`src/rtl/move_scheduler_if.sv`:
```
// move_scheduler_if: buttons, scan position, wall-check handshake and position outputs of the move scheduler
interface move_scheduler_if;
    logic       Up;
    logic       Down;
    logic       Left;
    logic       Right;
    logic       Fire;
    logic       MoveSpeed_1;
    logic       MoveSpeed_0;
    logic [9:0] Val_Row_In;
    logic [9:0] Val_Col_In;
    logic       Check_Ack_In;
    logic       Blocked_In;
    logic       Check_Req_Out;
    logic [4:0] Cand_X_Out;
    logic [4:0] Cand_Y_Out;
    logic [4:0] Pos_X_Out;
    logic [4:0] Pos_Y_Out;
    logic       Frame_Tick_Out;
    logic       Move_Done_Out;
    logic       Fire_Pulse_Out;

    modport master (
        input  Up, Down, Left, Right, Fire, MoveSpeed_1, MoveSpeed_0,
        input  Val_Row_In, Val_Col_In, Check_Ack_In, Blocked_In,
        output Check_Req_Out, Cand_X_Out, Cand_Y_Out, Pos_X_Out, Pos_Y_Out,
        output Frame_Tick_Out, Move_Done_Out, Fire_Pulse_Out
    );

    modport slave (
        output Up, Down, Left, Right, Fire, MoveSpeed_1, MoveSpeed_0,
        output Val_Row_In, Val_Col_In, Check_Ack_In, Blocked_In,
        input  Check_Req_Out, Cand_X_Out, Cand_Y_Out, Pos_X_Out, Pos_Y_Out,
        input  Frame_Tick_Out, Move_Done_Out, Fire_Pulse_Out
    );
endinterface

```
`src/rtl/move_scheduler.sv`:
```
// move_scheduler: frame-divided player movement with button priority, wall-check handshake and tile commit
module move_scheduler #(
    parameter int GRID_W      = 32,
    parameter int GRID_H      = 24,
    parameter int START_X     = 1,
    parameter int START_Y     = 1,
    parameter int ACTIVE_ROWS = 480,
    parameter int ACK_TIMEOUT = 64
) (
    input logic Master_Clock_In,
    input logic Reset_N_In,
    move_scheduler_if.master bus
);
    localparam int TW = $clog2(ACK_TIMEOUT + 1);
    localparam logic [TW-1:0] T_MAX = TW'(ACK_TIMEOUT - 1);
    localparam logic [4:0] X_MAX = 5'(GRID_W - 1);
    localparam logic [4:0] Y_MAX = 5'(GRID_H - 1);
    localparam logic [4:0] X_RST = 5'(START_X);
    localparam logic [4:0] Y_RST = 5'(START_Y);

    typedef enum logic [1:0] {IDLE, CHECK, COMMIT} state_t;
    state_t state;

    logic [4:0] meta, sync;
    logic fire_q, row_q, tick, req, done, fire_pulse;
    logic [2:0] frame_cnt, lim;
    logic [TW-1:0] tmo;
    logic [4:0] pos_x, pos_y, cand_x, cand_y, nx_x, nx_y;
    logic hit, slot, mv_up, mv_dn, mv_lt, mv_rt, legal;

    // sync bit order: {fire, right, left, down, up}; D-1 is 7 >> speed code
    always_comb begin
        hit   = bus.Val_Row_In == 10'(ACTIVE_ROWS);
        lim   = 3'd7 >> {bus.MoveSpeed_1, bus.MoveSpeed_0};
        slot  = tick && (frame_cnt >= lim);
        mv_up = sync[0];
        mv_dn = !sync[0] && sync[1];
        mv_lt = !sync[0] && !sync[1] && sync[2];
        mv_rt = !sync[0] && !sync[1] && !sync[2] && sync[3];
        nx_x  = mv_lt ? pos_x - 5'd1 : mv_rt ? pos_x + 5'd1 : pos_x;
        nx_y  = mv_up ? pos_y - 5'd1 : mv_dn ? pos_y + 5'd1 : pos_y;
        legal = mv_up ? pos_y != 5'd0 : mv_dn ? pos_y != Y_MAX :
                mv_lt ? pos_x != 5'd0 : mv_rt ? pos_x != X_MAX : 1'b0;
    end

    always_ff @(posedge Master_Clock_In or negedge Reset_N_In) begin
        if (!Reset_N_In) begin
            meta       <= '0;
            sync       <= '0;
            fire_q     <= 1'b0;
            fire_pulse <= 1'b0;
            row_q      <= 1'b0;
            tick       <= 1'b0;
            frame_cnt  <= '0;
            tmo        <= '0;
            state      <= IDLE;
            req        <= 1'b0;
            done       <= 1'b0;
            pos_x      <= X_RST;
            pos_y      <= Y_RST;
            cand_x     <= X_RST;
            cand_y     <= Y_RST;
        end else begin
            meta       <= {bus.Fire, bus.Right, bus.Left, bus.Down, bus.Up};
            sync       <= meta;
            fire_q     <= sync[4];
            fire_pulse <= sync[4] && !fire_q;
            row_q      <= hit;
            tick       <= hit && !row_q;
            done       <= 1'b0;
            if (tick) frame_cnt <= slot ? 3'd0 : frame_cnt + 3'd1;
            // slots arriving outside IDLE are simply lost
            case (state)
                IDLE: if (slot && legal) begin
                    cand_x <= nx_x;
                    cand_y <= nx_y;
                    tmo    <= '0;
                    req    <= 1'b1;
                    state  <= CHECK;
                end
                CHECK: if (bus.Check_Ack_In) begin
                    req   <= 1'b0;
                    state <= bus.Blocked_In ? IDLE : COMMIT;
                end else if (tmo == T_MAX) begin
                    req   <= 1'b0;
                    state <= IDLE;
                end else tmo <= tmo + 1'b1;
                COMMIT: begin
                    pos_x <= cand_x;
                    pos_y <= cand_y;
                    done  <= 1'b1;
                    state <= IDLE;
                end
                default: state <= IDLE;
            endcase
        end
    end

    assign bus.Check_Req_Out  = req;
    assign bus.Cand_X_Out     = cand_x;
    assign bus.Cand_Y_Out     = cand_y;
    assign bus.Pos_X_Out      = pos_x;
    assign bus.Pos_Y_Out      = pos_y;
    assign bus.Frame_Tick_Out = tick;
    assign bus.Move_Done_Out  = done;
    assign bus.Fire_Pulse_Out = fire_pulse;
endmodule

```
`src/flat_wrapper.sv`:
```
// flat-port wrapper written by rule: the top's interface ports become plain ports
module move_scheduler_flat 
#(
    parameter int GRID_W      = 32,
    parameter int GRID_H      = 24,
    parameter int START_X     = 1,
    parameter int START_Y     = 1,
    parameter int ACTIVE_ROWS = 480,
    parameter int ACK_TIMEOUT = 64
)
  (Master_Clock_In, Reset_N_In, bus_Up, bus_Down, bus_Left, bus_Right, bus_Fire, bus_MoveSpeed_1, bus_MoveSpeed_0, bus_Val_Row_In, bus_Val_Col_In, bus_Check_Ack_In, bus_Blocked_In, bus_Check_Req_Out, bus_Cand_X_Out, bus_Cand_Y_Out, bus_Pos_X_Out, bus_Pos_Y_Out, bus_Frame_Tick_Out, bus_Move_Done_Out, bus_Fire_Pulse_Out);
  move_scheduler_if bus_i ();
  input logic Master_Clock_In;
  input logic Reset_N_In;
  input wire logic [$bits(bus_i.Up)-1:0] bus_Up;
  input wire logic [$bits(bus_i.Down)-1:0] bus_Down;
  input wire logic [$bits(bus_i.Left)-1:0] bus_Left;
  input wire logic [$bits(bus_i.Right)-1:0] bus_Right;
  input wire logic [$bits(bus_i.Fire)-1:0] bus_Fire;
  input wire logic [$bits(bus_i.MoveSpeed_1)-1:0] bus_MoveSpeed_1;
  input wire logic [$bits(bus_i.MoveSpeed_0)-1:0] bus_MoveSpeed_0;
  input wire logic [$bits(bus_i.Val_Row_In)-1:0] bus_Val_Row_In;
  input wire logic [$bits(bus_i.Val_Col_In)-1:0] bus_Val_Col_In;
  input wire logic [$bits(bus_i.Check_Ack_In)-1:0] bus_Check_Ack_In;
  input wire logic [$bits(bus_i.Blocked_In)-1:0] bus_Blocked_In;
  output wire logic [$bits(bus_i.Check_Req_Out)-1:0] bus_Check_Req_Out;
  output wire logic [$bits(bus_i.Cand_X_Out)-1:0] bus_Cand_X_Out;
  output wire logic [$bits(bus_i.Cand_Y_Out)-1:0] bus_Cand_Y_Out;
  output wire logic [$bits(bus_i.Pos_X_Out)-1:0] bus_Pos_X_Out;
  output wire logic [$bits(bus_i.Pos_Y_Out)-1:0] bus_Pos_Y_Out;
  output wire logic [$bits(bus_i.Frame_Tick_Out)-1:0] bus_Frame_Tick_Out;
  output wire logic [$bits(bus_i.Move_Done_Out)-1:0] bus_Move_Done_Out;
  output wire logic [$bits(bus_i.Fire_Pulse_Out)-1:0] bus_Fire_Pulse_Out;
  assign bus_i.Up = bus_Up;
  assign bus_i.Down = bus_Down;
  assign bus_i.Left = bus_Left;
  assign bus_i.Right = bus_Right;
  assign bus_i.Fire = bus_Fire;
  assign bus_i.MoveSpeed_1 = bus_MoveSpeed_1;
  assign bus_i.MoveSpeed_0 = bus_MoveSpeed_0;
  assign bus_i.Val_Row_In = bus_Val_Row_In;
  assign bus_i.Val_Col_In = bus_Val_Col_In;
  assign bus_i.Check_Ack_In = bus_Check_Ack_In;
  assign bus_i.Blocked_In = bus_Blocked_In;
  assign bus_Check_Req_Out = bus_i.Check_Req_Out;
  assign bus_Cand_X_Out = bus_i.Cand_X_Out;
  assign bus_Cand_Y_Out = bus_i.Cand_Y_Out;
  assign bus_Pos_X_Out = bus_i.Pos_X_Out;
  assign bus_Pos_Y_Out = bus_i.Pos_Y_Out;
  assign bus_Frame_Tick_Out = bus_i.Frame_Tick_Out;
  assign bus_Move_Done_Out = bus_i.Move_Done_Out;
  assign bus_Fire_Pulse_Out = bus_i.Fire_Pulse_Out;
  move_scheduler #(.GRID_W(GRID_W), .GRID_H(GRID_H), .START_X(START_X), .START_Y(START_Y), .ACTIVE_ROWS(ACTIVE_ROWS), .ACK_TIMEOUT(ACK_TIMEOUT)) u_core (.Master_Clock_In(Master_Clock_In), .Reset_N_In(Reset_N_In), .bus(bus_i));
endmodule
```
`config.mk`:
```
export PLATFORM = asap7
export DESIGN_NAME = move_scheduler_flat
export DESIGN_NICKNAME = d
export VERILOG_FILES = /design/src/rtl/move_scheduler_if.sv /design/src/rtl/move_scheduler.sv /design/src/flat_wrapper.sv
export SDC_FILE = /design/constraint.sdc
export NUM_CORES = 1
export LEC_CHECK = 0
export ABC_AREA = 1
export BUFFER_PORTS_ARGS = -buffer_cell BUFx2_ASAP7_75t_R
export CAP_MARGIN = 30
export CORE_MARGIN = 1
export CORE_UTILIZATION = 40
export CORNER = TC
export CTS_BUF_LIST = BUFx16f_ASAP7_75t_R
export DETAILED_ROUTE_END_ITERATION = 10
export PLACE_DENSITY = 0.68
export SYNTH_ARGS = -nofsm -noshare
export SYNTH_HDL_FRONTEND = slang
export SYNTH_SLANG_ARGS = --single-unit
```
`constraint.sdc`:
```
# times in ps, capacitances in fF
create_clock -name Master_Clock_In -period 310 [get_ports Master_Clock_In]
set_clock_uncertainty 15 [all_clocks]
set_input_delay 0 -clock Master_Clock_In [delete_from_list [all_inputs] [get_ports Master_Clock_In]]
set_output_delay 0 -clock Master_Clock_In [all_outputs]
set_load 10 [all_outputs]
```
==> results.md, run 1 <==
- Final period util: 0.926
- YS warnings: 1
- Max clock buf depth: 2
- Clock sinks: 48
- Fin. max-slew vios: 0
- Antenna Cells: 0
- Final setup violation count: 0
- Dpl hpwl: slightly below 500 µm
- Worst-Skew Late Latency: 41 ps
- Placed inst area: 47.8 µm²
- DR pass1 iterations: 3
- Maximum vdd drop: approximately 2800 µV
- M3 Use GR: 0.118
- First-pass GRT wire length: 1130 µm
- RR Endpoint: u_core.tmo[6]
- Initial DRC Count: just over 50
- Outcome: completed
- Pleak: 41.0 nW
- M4 usage: 0.0133
- TritonCTS clock tree: done
- Layout cell share with drive strength beyond 1: 0.344
- Routed Antenna Nets: 0
- Share of the synthesized area in the top cell type: 0.450
- GRT busiest layer: M2
- M2 usage: 0.126
- Multi-input logic area: approximately 19 µm²
- Power per Cell Area: 6470 nW/µm²
- FF-to-FF Start: u_core.sync[0]
- Via count: ~2700
- Post-synth top area cell: DFFASRHQNx1
- Core box area: 97.1 µm²
- RSZ-0062 raised after global routing: false
- Crit path max fanout: 7
- Grt total ovfl: 0
- Htree depth: 2
- Rel. slew slack: 0.725
- Synth cell types: 29
- Flops & latches, synth: 48
- Startpoint Class: flop
- Drt wl/cell: about 1.3 µm
- Fin. Hold Viols: 0
- Sequential area share after synthesis: 0.450
- Avg Cell Area, Syn: about 0.14 µm²
- Final core utilization: 0.537
- Final setup TNS: 0 ps
- Synth top area cells: DFFASRHQNx1 (45%), NAND2x1 (6.9%), NOR2x1 (6.9%), OAI21x1 (6.1%), INVx1 (5.4%)
- Clock Pin Slew Worst Setup and Hold Paths: 11 ps
- Cell Area, Synth: 40.4 µm²
- Overall Power: 0.338 mW
- Hold WC Path Type: in2async
- Largest net degree at the start of global routing: 32
- PortBufs: 44
- Full die area: 145 µm²
- Vias in the first global route: around 2700
- Fin crit period: 287 ps
- R2r worst-path depth: 8
- Total GRT Usage: 0.0583
- GP Congestion: 0.519
- Post-Route WL: 650 µm
- Flop2flop setup slack: between 20 and 25 ps
- Max-capacitance violation count: 0
- I/O Pins: 55
- Initial Utilization: 0.416
- Fmax: 3.48 GHz
- Clk root buf: BUFx16f
- Num CTS Buffers: 5
- Die Height: 12.1 µm
- Critical path type: reg2reg
- Die X: 12.1 µm
- Final worst slack: 22.9 ps
- Drc violations: 0
- Crit path arrival time: 294 ps
- Slew @ Worst Pin: 88.1 ps
- Total Nets Final: 451
- FF/Latch Area: 18.2 µm²
- Post-route cell area: 52.1 µm²
- Rows: 36
- Critical path endpoint category: flop
- Via density: 5.46
- WP data required: ~320 ps
- CP startpoint: u_core.sync[0]
- Layout filler cell count: 529
- Post-Synthesis Cells: 284
- Area Overhead vs Synth: 29.1%
- Place WS: around 18 ps
[final cells by class]
class	instances	area share
Tie cell	48	0.0403
Timing Repair Buffer	92	0.133
Clock buffer	5	0.0308
Multi-Input combinational cell	172	0.357
Inverter	53	0.0459
Clock inverter	3	0.00364
Tap cell	72	0.0403
Sequential cell	48	0.349
[synth_stat cells]
cell type / number
AND2x2: 11
AND3x1: 6
AND4x1: 1
AO21x1: 16
AOI211x1: 1
AOI21x1: 9
BUFx12f: 1
BUFx2: 2
BUFx3: 4
BUFx6f: 3
DFFASRHQNx1: 48
INVx1: 50
INVx2: 3
NAND2x1: 32
NAND2x2: 7
NAND3x1: 9
NAND3x2: 1
NOR2x1: 32
NOR2x2: 2
NOR3x1: 1
NOR3x2: 1
OA21x2: 7
OAI21x1: 21
OR2x2: 1
OR3x1: 2
OR4x1: 1
TIEHIx1: 1
XNOR2x2: 1
XOR2x2: 10
[metal layers]
layer | wire (µm) | vias up | share of wire
M7 | 0 | - | 0
M2 | 239 | 1462 | 0.37
M6 | 0 | 0 | 0
M1 | - | 1089 | -
M3 | 326 | 106 | 0.50
M4 | 43 | 34 | 0.066
M5 | 41 | 0 | 0.063
[per-stage QoR]
| stage | hold WS (ps) | cells |
|---|---|---|
| 2_1_floorplan | -41.7 | 331 |
| 3_3_place_gp | -9.57 | 450 |
| 3_5_place_dp | -9.27 | 450 |
| 4_1_cts | 1.83 | 493 |
| 5_1_grt | 4.37 | 493 |
| 6_report | 1.90 | 493 |
[critical path: stages (launching register included)]
cell         delay [ps]
DFFASRHQNx1          71
NAND2x2              35
NOR3x2               26
NAND2x2              20
NAND3x1              12
OAI21x1              18
BUFx3                36
NAND2x2              17
AOI21x1              14
[flip-flops by register name (all words and copies together) (netlist names)]
register / count
u_core.frame_cnt: 3
u_core.tmo: 7
u_core.bus.Frame_Tick_Out: 1
u_core.bus.Check_Req_Out: 1
u_core.fire_q: 1
u_core.meta: 5
u_core.bus.Pos_Y_Out: 5
u_core.bus.Move_Done_Out: 1
u_core.bus.Cand_X_Out: 5
u_core.row_q: 1
u_core.bus.Cand_Y_Out: 5
u_core.bus.Pos_X_Out: 5
u_core.bus.Fire_Pulse_Out: 1
u_core.sync: 5
u_core.state: 2
[worst max-delay path by stage]
stage,endpoint,slack (ps),depth (start not counted)
final,u_core.tmo[6],23,8
after global placement,u_core.tmo[6],20,8
after floorplan,u_core.bus.Cand_X_Out[0],19,9
after detailed placement,u_core.tmo[6],18,8
after global routing,u_core.tmo[6],10,8
after CTS,u_core.tmo[6],22,8
[report_power, final]
group	leakage (nW)	switching [mW]	internal (mW)	total, mW
Clock	2.74	0.0700	0.114	0.184
Combinational	30.9	0.0196	0.0160	0.0357
Sequential	7.29	0.00214	0.115	0.117
Total	41.0	0.0918	0.246	0.338
[cell usage in the layout, fill, tap and decap left out]
master / instances
XNOR2x2: 1
OA21x2: 7
INVx1: 49
BUFx2: 79
NAND2x1: 32
AOI211x1: 1
INVx2: 6
OR4x1: 1
DFFASRHQNx1: 48
AOI21x1: 9
XOR2x2: 10
OR3x1: 2
AO21x1: 16
BUFx3: 12
NOR3x1: 1
BUFx6f: 1
NOR2x2: 2
NOR2x1: 32
NAND3x2: 1
TIEHIx1: 48
AND4x1: 1
NAND3x1: 9
OR2x2: 1
OAI21x1: 21
AND3x1: 6
AND2x2: 11
INVx4: 1
NOR3x2: 1
NAND2x2: 7
BUFx16f: 5
[kinds of logic (layout without fill, tap and decap cells)]
| kind of cell | after synthesis | after routing | share of synthesized area |
|---|---|---|---|
| DFF | 48 | 48 | 0.450 |
| buffers and inverters | 63 | 153 | 0.0881 |
| AOI/OAI and AO/OA | 54 | 54 | 0.143 |
| and+or+nand+nor | 107 | 107 | 0.274 |
| xor gates and xnor gates | 11 | 11 | 0.0437 |
| other | 1 | 48 | 0.00108 |
[timing repair]
item / in CTS / in global routing
hold buffers: 35 / 0
resized for setup: 0 / 0
setup buffers: 0 / 0
hold endpoints to repair: 28 / 0
Note: power is estimated with default switching activity, not from simulation.
==> inputs of run 2 (changes only) <==
--- a/config.mk
+++ b/config.mk
@@ -5,7 +5,6 @@
 export SDC_FILE = /design/constraint.sdc
 export NUM_CORES = 1
 export LEC_CHECK = 0
-export ABC_AREA = 1
 export BUFFER_PORTS_ARGS = -buffer_cell BUFx2_ASAP7_75t_R
 export CAP_MARGIN = 30
 export CORE_MARGIN = 1
@@ -13,7 +12,7 @@
 export CORNER = TC
 export CTS_BUF_LIST = BUFx16f_ASAP7_75t_R
 export DETAILED_ROUTE_END_ITERATION = 10
-export PLACE_DENSITY = 0.68
+export PLACE_DENSITY = 0.69
 export SYNTH_ARGS = -nofsm -noshare
 export SYNTH_HDL_FRONTEND = slang
 export SYNTH_SLANG_ARGS = --single-unit
==> results.md, run 2 <==
- Outcome: completed
- Startpoint Class: flop
- Post-Synthesis Cells: 236 (-17%)
- Crit path cell chain: OR3x1 -> OR3x1 -> AOI22x1 -> AO211x2 -> BUFx4f -> NOR2x1 -> AO21x1
- Fin crit period: 297 ps (+10.0 ps)
- Fmax: 3.37 GHz (-3.4%)
- Area Overhead vs Synth: 37.3%
- Antenna Cells: 0 (unchanged)
- GP Congestion: 0.617 (+19%)
- Via count: 2592 (-3.7%)
- Cell with the most instances after synthesis: DFFASRHQNx1
- Rows: 34 (-5.6%)
- Most flops, register: u_core.tmo
- Die X: 11.4 µm (-5.7%)
- Post-Route WL: 655 µm (+0.77%)
- Routed Antenna Nets: 0 (unchanged)
- Clk root buf: BUFx16f
- Post-route cell area: 48.2 µm² (-7.6%)
- Most frequent cells in the layout: BUFx2 (80), DFFASRHQNx1 (48), TIEHIx1 (48)
- DR pass1 iterations: 3 (unchanged)
- Fin. max-slew vios: 0 (unchanged)
- I/O Pins: 55 (unchanged)
- Synth top area cells: DFFASRHQNx1 (52%), OA21x2 (7.0%), INVx1 (5.9%), XNOR2x2 (4.6%), OR3x1 (4.5%)
- Cell Area, Synth: 35.1 µm² (-13%)
- Grt total ovfl: 0 (unchanged)
- Crit path arrival time: 318 ps (+24 ps)
- Final setup TNS: 0 ps (unchanged)
- Post-synth ARST share: 1.00 (unchanged)
- Worst-Skew Late Latency: 42 ps (about the same)
- Flop2flop setup slack: 13 ps (-10 ps)
- Worst hold path startpoint: bus_Val_Row_In[6]
- Dpl hpwl: 485 µm (-1.6%)
- Max clock buf depth: 2 (unchanged)
- Initial Utilization: 0.412 (-0.00447)
- Full die area: 129 µm² (-11%)
- Via density: 5.71 (+4.6%)
- Synth top cells by count: DFFASRHQNx1 (48), INVx1 (47), OA21x2 (24)
- Top FF cell, synth: DFFASRHQNx1
- CP top delay family: compound AO/OA/AOI/OAI gates
- TritonCTS clock tree: done
- Sequential area share after synthesis: 0.518 (+0.0681)
- Largest register FFs: 7 (unchanged)
- Clock Pin Slew Worst Setup and Hold Paths: 14 ps (+2 ps)
- Hold slack final: 0.0552 ps (-1.85 ps)
- PortBufs: 44 (unchanged)
- Largest net degree at the start of global routing: 33 (+3.1%)
- Commonest non-fill, non-tap cell in the layout: BUFx2
- Hold path cells: 4
- RSZ-0062 raised after global routing: false
- Final period util: 0.959 (+0.0324)
- Worst Hold Path EP: u_core.row_q
- M3 wire length: 340 µm (+4.3%)
- First-pass GRT wire length: 1090 µm (-3.3%)
- FF-to-FF Start: u_core.bus.Pos_X_Out[1]
- Drt wl/cell: 1.44 µm (+9.4%)
- Num CTS Buffers: 5 (unchanged)
- Vias in the first global route: 2475 (-7.0%)
- Avg Cell Area, Syn: 0.149 µm² (+4.5%)
- RR Endpoint: u_core.bus.Cand_X_Out[0]
- Non-filler cells, final: 454 (-7.9%)
- Hold WC Path Type: in2reg
- Clock sinks: 48 (unchanged)
- Critical path endpoint category: flop
- Crit path max fanout: 12 (+5)
- Total GRT Usage: 0.0656 (+0.00735)
- Initial DRC Count: 46 (-9.8%)
- Flops & latches, synth: 48 (unchanged)
- Placed inst area: 43.6 µm² (-8.8%)
- WP data required: 331 ps (+14 ps)
- Die Height: 11.4 µm (-5.7%)
- Pleak: 37.7 nW (-8.1%)
- Synth cell types: 31 (+6.9%)
- Layout cell share with drive strength beyond 1: 0.433 (+0.0882)
- Maximum vdd drop: 3360 µV (+19%)
- YS warnings: 1 (unchanged)
- R2r worst-path depth: 7 (-1)
- Critical path's slowest cell: DFFASRHQNx1
- Core box area: 85.3 µm² (-12%)
- Final setup violation count: 0 (unchanged)
- WL M2: 239 µm (unchanged)
- Share of the synthesized area in the top cell type: 0.518 (+0.0681)
- WL M4: 54 µm (+26%)
- Htree depth: 2 (unchanged)
- Most used cell, CP: OR3x1
- Fin. Hold Viols: 0 (unchanged)
- Rel. slew slack: 0.543 (-0.181)
- Placed cells: 409 (-9.1%)
- Total Nets Final: 416 (-7.8%)
- Power per Cell Area: 8830 nW/µm² (+36%)
- Critical path type: reg2reg
- Max-capacitance violation count: 0 (unchanged)
- Slew @ Worst Pin: 146 ps (+58.0 ps)
- Post-synth top area cell: DFFASRHQNx1
- Buf/Inv on CP: 1 (unchanged)
- Drc violations: 0 (unchanged)
- Max incr delay on CP: 66 ps (-5 ps)
==> run 2: where the power goes <==
group | total [mW] | internal [mW] | switching, mW | leakage, nW
sequential | 0.142 | 0.134 | 0.00726 | 7.64
combinational | 0.0962 | 0.0434 | 0.0527 | 27.2
clock | 0.188 | 0.116 | 0.0721 | 2.81
total | 0.425 | 0.293 | 0.132 | 37.7
==> run 2: area by class of cell <==
cell class,count,area (µm²)
tie,48,2.10
sequential,48,18.2
inverter,48,2.11
multi-input combinational,131,14.0
clock inverter,3,0.233
fill,470,37.1
clock buffer,5,1.60
tap,68,1.98
timing repair buffer,103,7.93
==> run 2: kinds of logic (layout without fill, tap and decap cells) <==
logic type,after synthesis,count (layout),synth area share
AOI/OAI and AO/OA,46,46,0.147
buffers and inverters,56,159,0.0810
DFF,48,48,0.518
other,1,48,0.00125
adders and majority gates,1,1,0.00374
and+or+nand+nor,70,70,0.184
xor gates and xnor gates,14,14,0.0640
==> run 2: what timing repair did <==
action,in CTS,in global routing
gates resized for setup,0,1
endpoints found under the hold margin,43,0
endpoints found under the setup margin,6,3
setup buffers,1,0
hold buffers,36,0
==> run 2: how the worst max path moves through the flow <==
stage	start	end	depth (start not counted)	slack, ps
final	u_core.bus.Pos_X_Out[1]	u_core.bus.Cand_X_Out[0]	7	13
after global routing	u_core.bus.Pos_X_Out[1]	u_core.bus.Cand_X_Out[0]	7	4
after CTS	u_core.bus.Pos_X_Out[1]	u_core.bus.Cand_X_Out[0]	7	7
after detailed placement	u_core.bus.Pos_X_Out[2]	u_core.bus.Cand_X_Out[0]	7	-3
after global placement	u_core.bus.Pos_X_Out[2]	u_core.bus.Cand_X_Out[0]	7	0.9
after floorplan	u_core.bus.Pos_Y_Out[3]	u_core.bus.Cand_X_Out[1]	6	6
==> run 2: through the flow <==
step / util / total power, mW / setup slack [ps]
after floorplan: - / 0.209 / 6.23
after global placement: 0.511 / 0.232 / 0.910
after detailed placement: 0.511 / 0.232 / -3.30
after CTS: 0.565 / 0.428 / 7.00
after global routing: 0.565 / 0.438 / 3.54
final: 0.565 / 0.425 / 12.8
==> run 2: worst register-to-register path, stage delays in order, from the launching register on <==
cell and delay (ps):
DFFASRHQNx1 66, OR3x1 37, OR3x1 32, AOI22x1 17, AO211x2 50, BUFx4f 37, NOR2x1 17, AO21x1 23
==> run 2: routing by layer <==
layer  share of wire  GRT usage
M5             0.032     0.0169
M4             0.082     0.0246
M2              0.36      0.133
M7                 0          0
M3              0.52      0.144
M6                 0          0
==> inputs of run 3 (changes only) <==
==> constraint.sdc (replaced) <==
# times in ps, capacitances in fF
create_clock -name Master_Clock_In -period 280 [get_ports Master_Clock_In]
set_clock_uncertainty 15 [all_clocks]
set_input_delay 0 -clock Master_Clock_In [delete_from_list [all_inputs] [get_ports Master_Clock_In]]
set_output_delay 0 -clock Master_Clock_In [all_outputs]
set_load 10 [all_outputs]
==> results.md, run 3 (synthesis gave the netlist of run 2 again) <==
- Outcome: finished with violations
- Failing checks: setup timing
- Crit path arrival time: 291 ps (-27 ps)
- Fmax: 3.54 GHz (+5.2%)
- Die Height: 11.4 µm (unchanged)
- Non-filler cells, final: 466 (+2.6%)
- DR pass1 iterations: 3 (unchanged)
- Final setup violation count: 6 (+6)
- Routed Antenna Nets: 0 (unchanged)
- Slew @ Worst Pin: 129 ps (-16.8 ps)
- Area Overhead vs Synth: 41.2%
- Final worst slack: -2.60 ps (-15.4 ps)
- FF-to-FF Start: u_core.bus.Pos_X_Out[2]
- Pleak: 40.6 nW (+7.8%)
- Full die area: 129 µm² (unchanged)
- Max incr delay on CP: 63 ps (-3 ps)
- WP data required: 288 ps (-43 ps)
- Dpl hpwl: 513 µm (+6.0%)
- Htree depth: 2 (unchanged)
- Clk root buf: BUFx16f
- Fin. max-slew vios: 0 (unchanged)
- Place WS: -5.94 ps (-2.64 ps)
- Num CTS Buffers: 5 (unchanged)
- Flop2flop setup slack: -3 ps (-15 ps)
- I/O Pins: 55 (unchanged)
- Worst-Skew Late Latency: 42 ps (about the same)
- Layout cell share with drive strength beyond 1: 0.452 (+0.0196)
- Via density: 5.65 (-1.0%)
- Drt wl/cell: 1.50 µm (+4.0%)
- Post-route cell area: 49.5 µm² (+2.8%)
- Startpoint Class: flop
- Commonest non-fill, non-tap cell in the layout: BUFx2
- Max clock buf depth: 2 (unchanged)
- Maximum vdd drop: 6360 µV (+89%)
- WP depth: 6 (-1)
- Final setup TNS: -9.96 ps (-9.96 ps)
- Vias in the first global route: 2547 (+2.9%)
- Rel. slew slack: 0.596 (+0.0525)
- Critical path's slowest cell: DFFASRHQNx1
- Rows: 34 (unchanged)
- CP startpoint: u_core.bus.Pos_X_Out[2]
- Most frequent cells in the layout: BUFx2 (80), DFFASRHQNx1 (48), TIEHIx1 (48)
- Via count: 2634 (+1.6%)
- Grt total ovfl: 0 (unchanged)
- Final period util: 1.01 (+0.0507)
- Clock sinks: 48 (unchanged)
- Max-capacitance violation count: 0 (unchanged)
- Drc violations: 0 (unchanged)
- Crit path to: u_core.tmo[3]
- Core box area: 85.3 µm² (unchanged)
- Most flops, register: u_core.tmo
- Critical path endpoint category: flop
- Initial DRC Count: 61 (+33%)
- TritonCTS clock tree: done
- Largest register FFs: 7 (unchanged)
- Buf/Inv on CP: 0 (-1)
- GP Congestion: 0.563 (-8.8%)
- Total Nets Final: 428 (+2.9%)
- Most used cell, CP: OR3x1
- Hold WC Path Type: in2reg
- RR Endpoint: u_core.tmo[3]
- Fin. Hold Viols: 0 (unchanged)
- Fin crit period: 283 ps (-14.6 ps)
- Critical path type: reg2reg
- Antenna Cells: 0 (unchanged)
- Final core utilization: 0.581 (+0.0161)
- Crit path cell chain: OR3x1 -> OR3x1 -> AOI22x1 -> AO211x2 -> OA211x2 -> OA21x2
- Placed cells: 418 (+2.2%)
- Power per Cell Area: 9700 nW/µm² (+9.9%)
- First-pass GRT wire length: 1140 µm (+5.1%)
- Initial Utilization: 0.412 (unchanged)
- CP top delay family: compound AO/OA/AOI/OAI gates
- Clock Pin Slew Worst Setup and Hold Paths: 13 ps (about the same)
- RSZ-0062 raised after global routing: true
- Layout filler cell count: 468 (-0.43%)
- PortBufs: 44 (unchanged)
- Largest net degree at the start of global routing: 30 (-9.1%)
- R2r worst-path depth: 6 (-1)
- Crit path max fanout: 7 (-5)
- Placed inst area: 44.4 µm² (+1.8%)
- Total GRT Usage: 0.0703 (+0.00465)
- Post-Route WL: 699 µm (+6.7%)
- Die X: 11.4 µm (unchanged)
run 3: cell types whose count changed in the layout (fill, tap and decap cells not counted), sizes merged:
cell / before / now
BUF: 108 / 120
run 3: layout make-up:
cell class                 instances  area, µm²  share of cell area
clock buffer                       5       1.60              0.0324
timing repair buffer             115       9.19               0.185
clock inverter                     3      0.277             0.00559
tap                               68       1.98              0.0400
multi-input combinational        131       14.1               0.284
tie                               48       2.10              0.0424
inverter                          48       2.13              0.0430
sequential                        48       18.2               0.367
run 3: per-layer routing:
layer	vias to the layer above	global-route usage	wire, µm
M3	140	0.146	346
M6	0	0	0
M1	1040	-	-
M5	0	0.0225	38
M2	1421	0.153	253
M7	-	0	0
M4	33	0.0227	60
run 3: where the power goes:
| group | leakage (nW) | switching [mW] | internal [mW] |
|---|---|---|---|
| sequential | 7.64 | 0.00684 | 0.149 |
| clock | 2.89 | 0.0845 | 0.129 |
| combinational | 30.1 | 0.0601 | 0.0510 |
run 3: how the worst min path moves through the flow:
stage | endpoint | cells past startpoint | start | slack [ps]
6_report | u_core.row_q | 4 | bus_Val_Row_In[6] | 2
5_1_grt | u_core.row_q | 4 | bus_Val_Row_In[6] | 1
4_1_cts | u_core.row_q | 4 | bus_Val_Row_In[6] | 1
3_5_place_dp | u_core.meta[0] | 1 | bus_Up | -10
3_3_place_gp | u_core.meta[4] | 1 | bus_Fire | -10
2_1_floorplan | u_core.bus.Cand_X_Out[0] | 0 | Reset_N_In | -42
run 3: repair_timing:
item	in CTS	in global routing
setup buffers	2	1
hold buffers	36	0
pin swaps	3	6
endpoints found under the hold margin	44	0
cloned	1	0
resized for setup	7	2
setup endpoints to repair	13	15
run 3: tightest hold or removal path, delay by kind of cell:
kind / cells / cell delay, ps
buffers and inverters: 3 / 50
AND/OR/NAND/NOR: 1 / 21
run 3: metrics by stage:
step,hold WS (ps),power (mW)
floorplan,-41.7,0.232
global placement,-9.64,0.261
finish,1.70,0.481
global route,0.984,0.493
CTS,1.28,0.482
detailed placement,-9.52,0.262
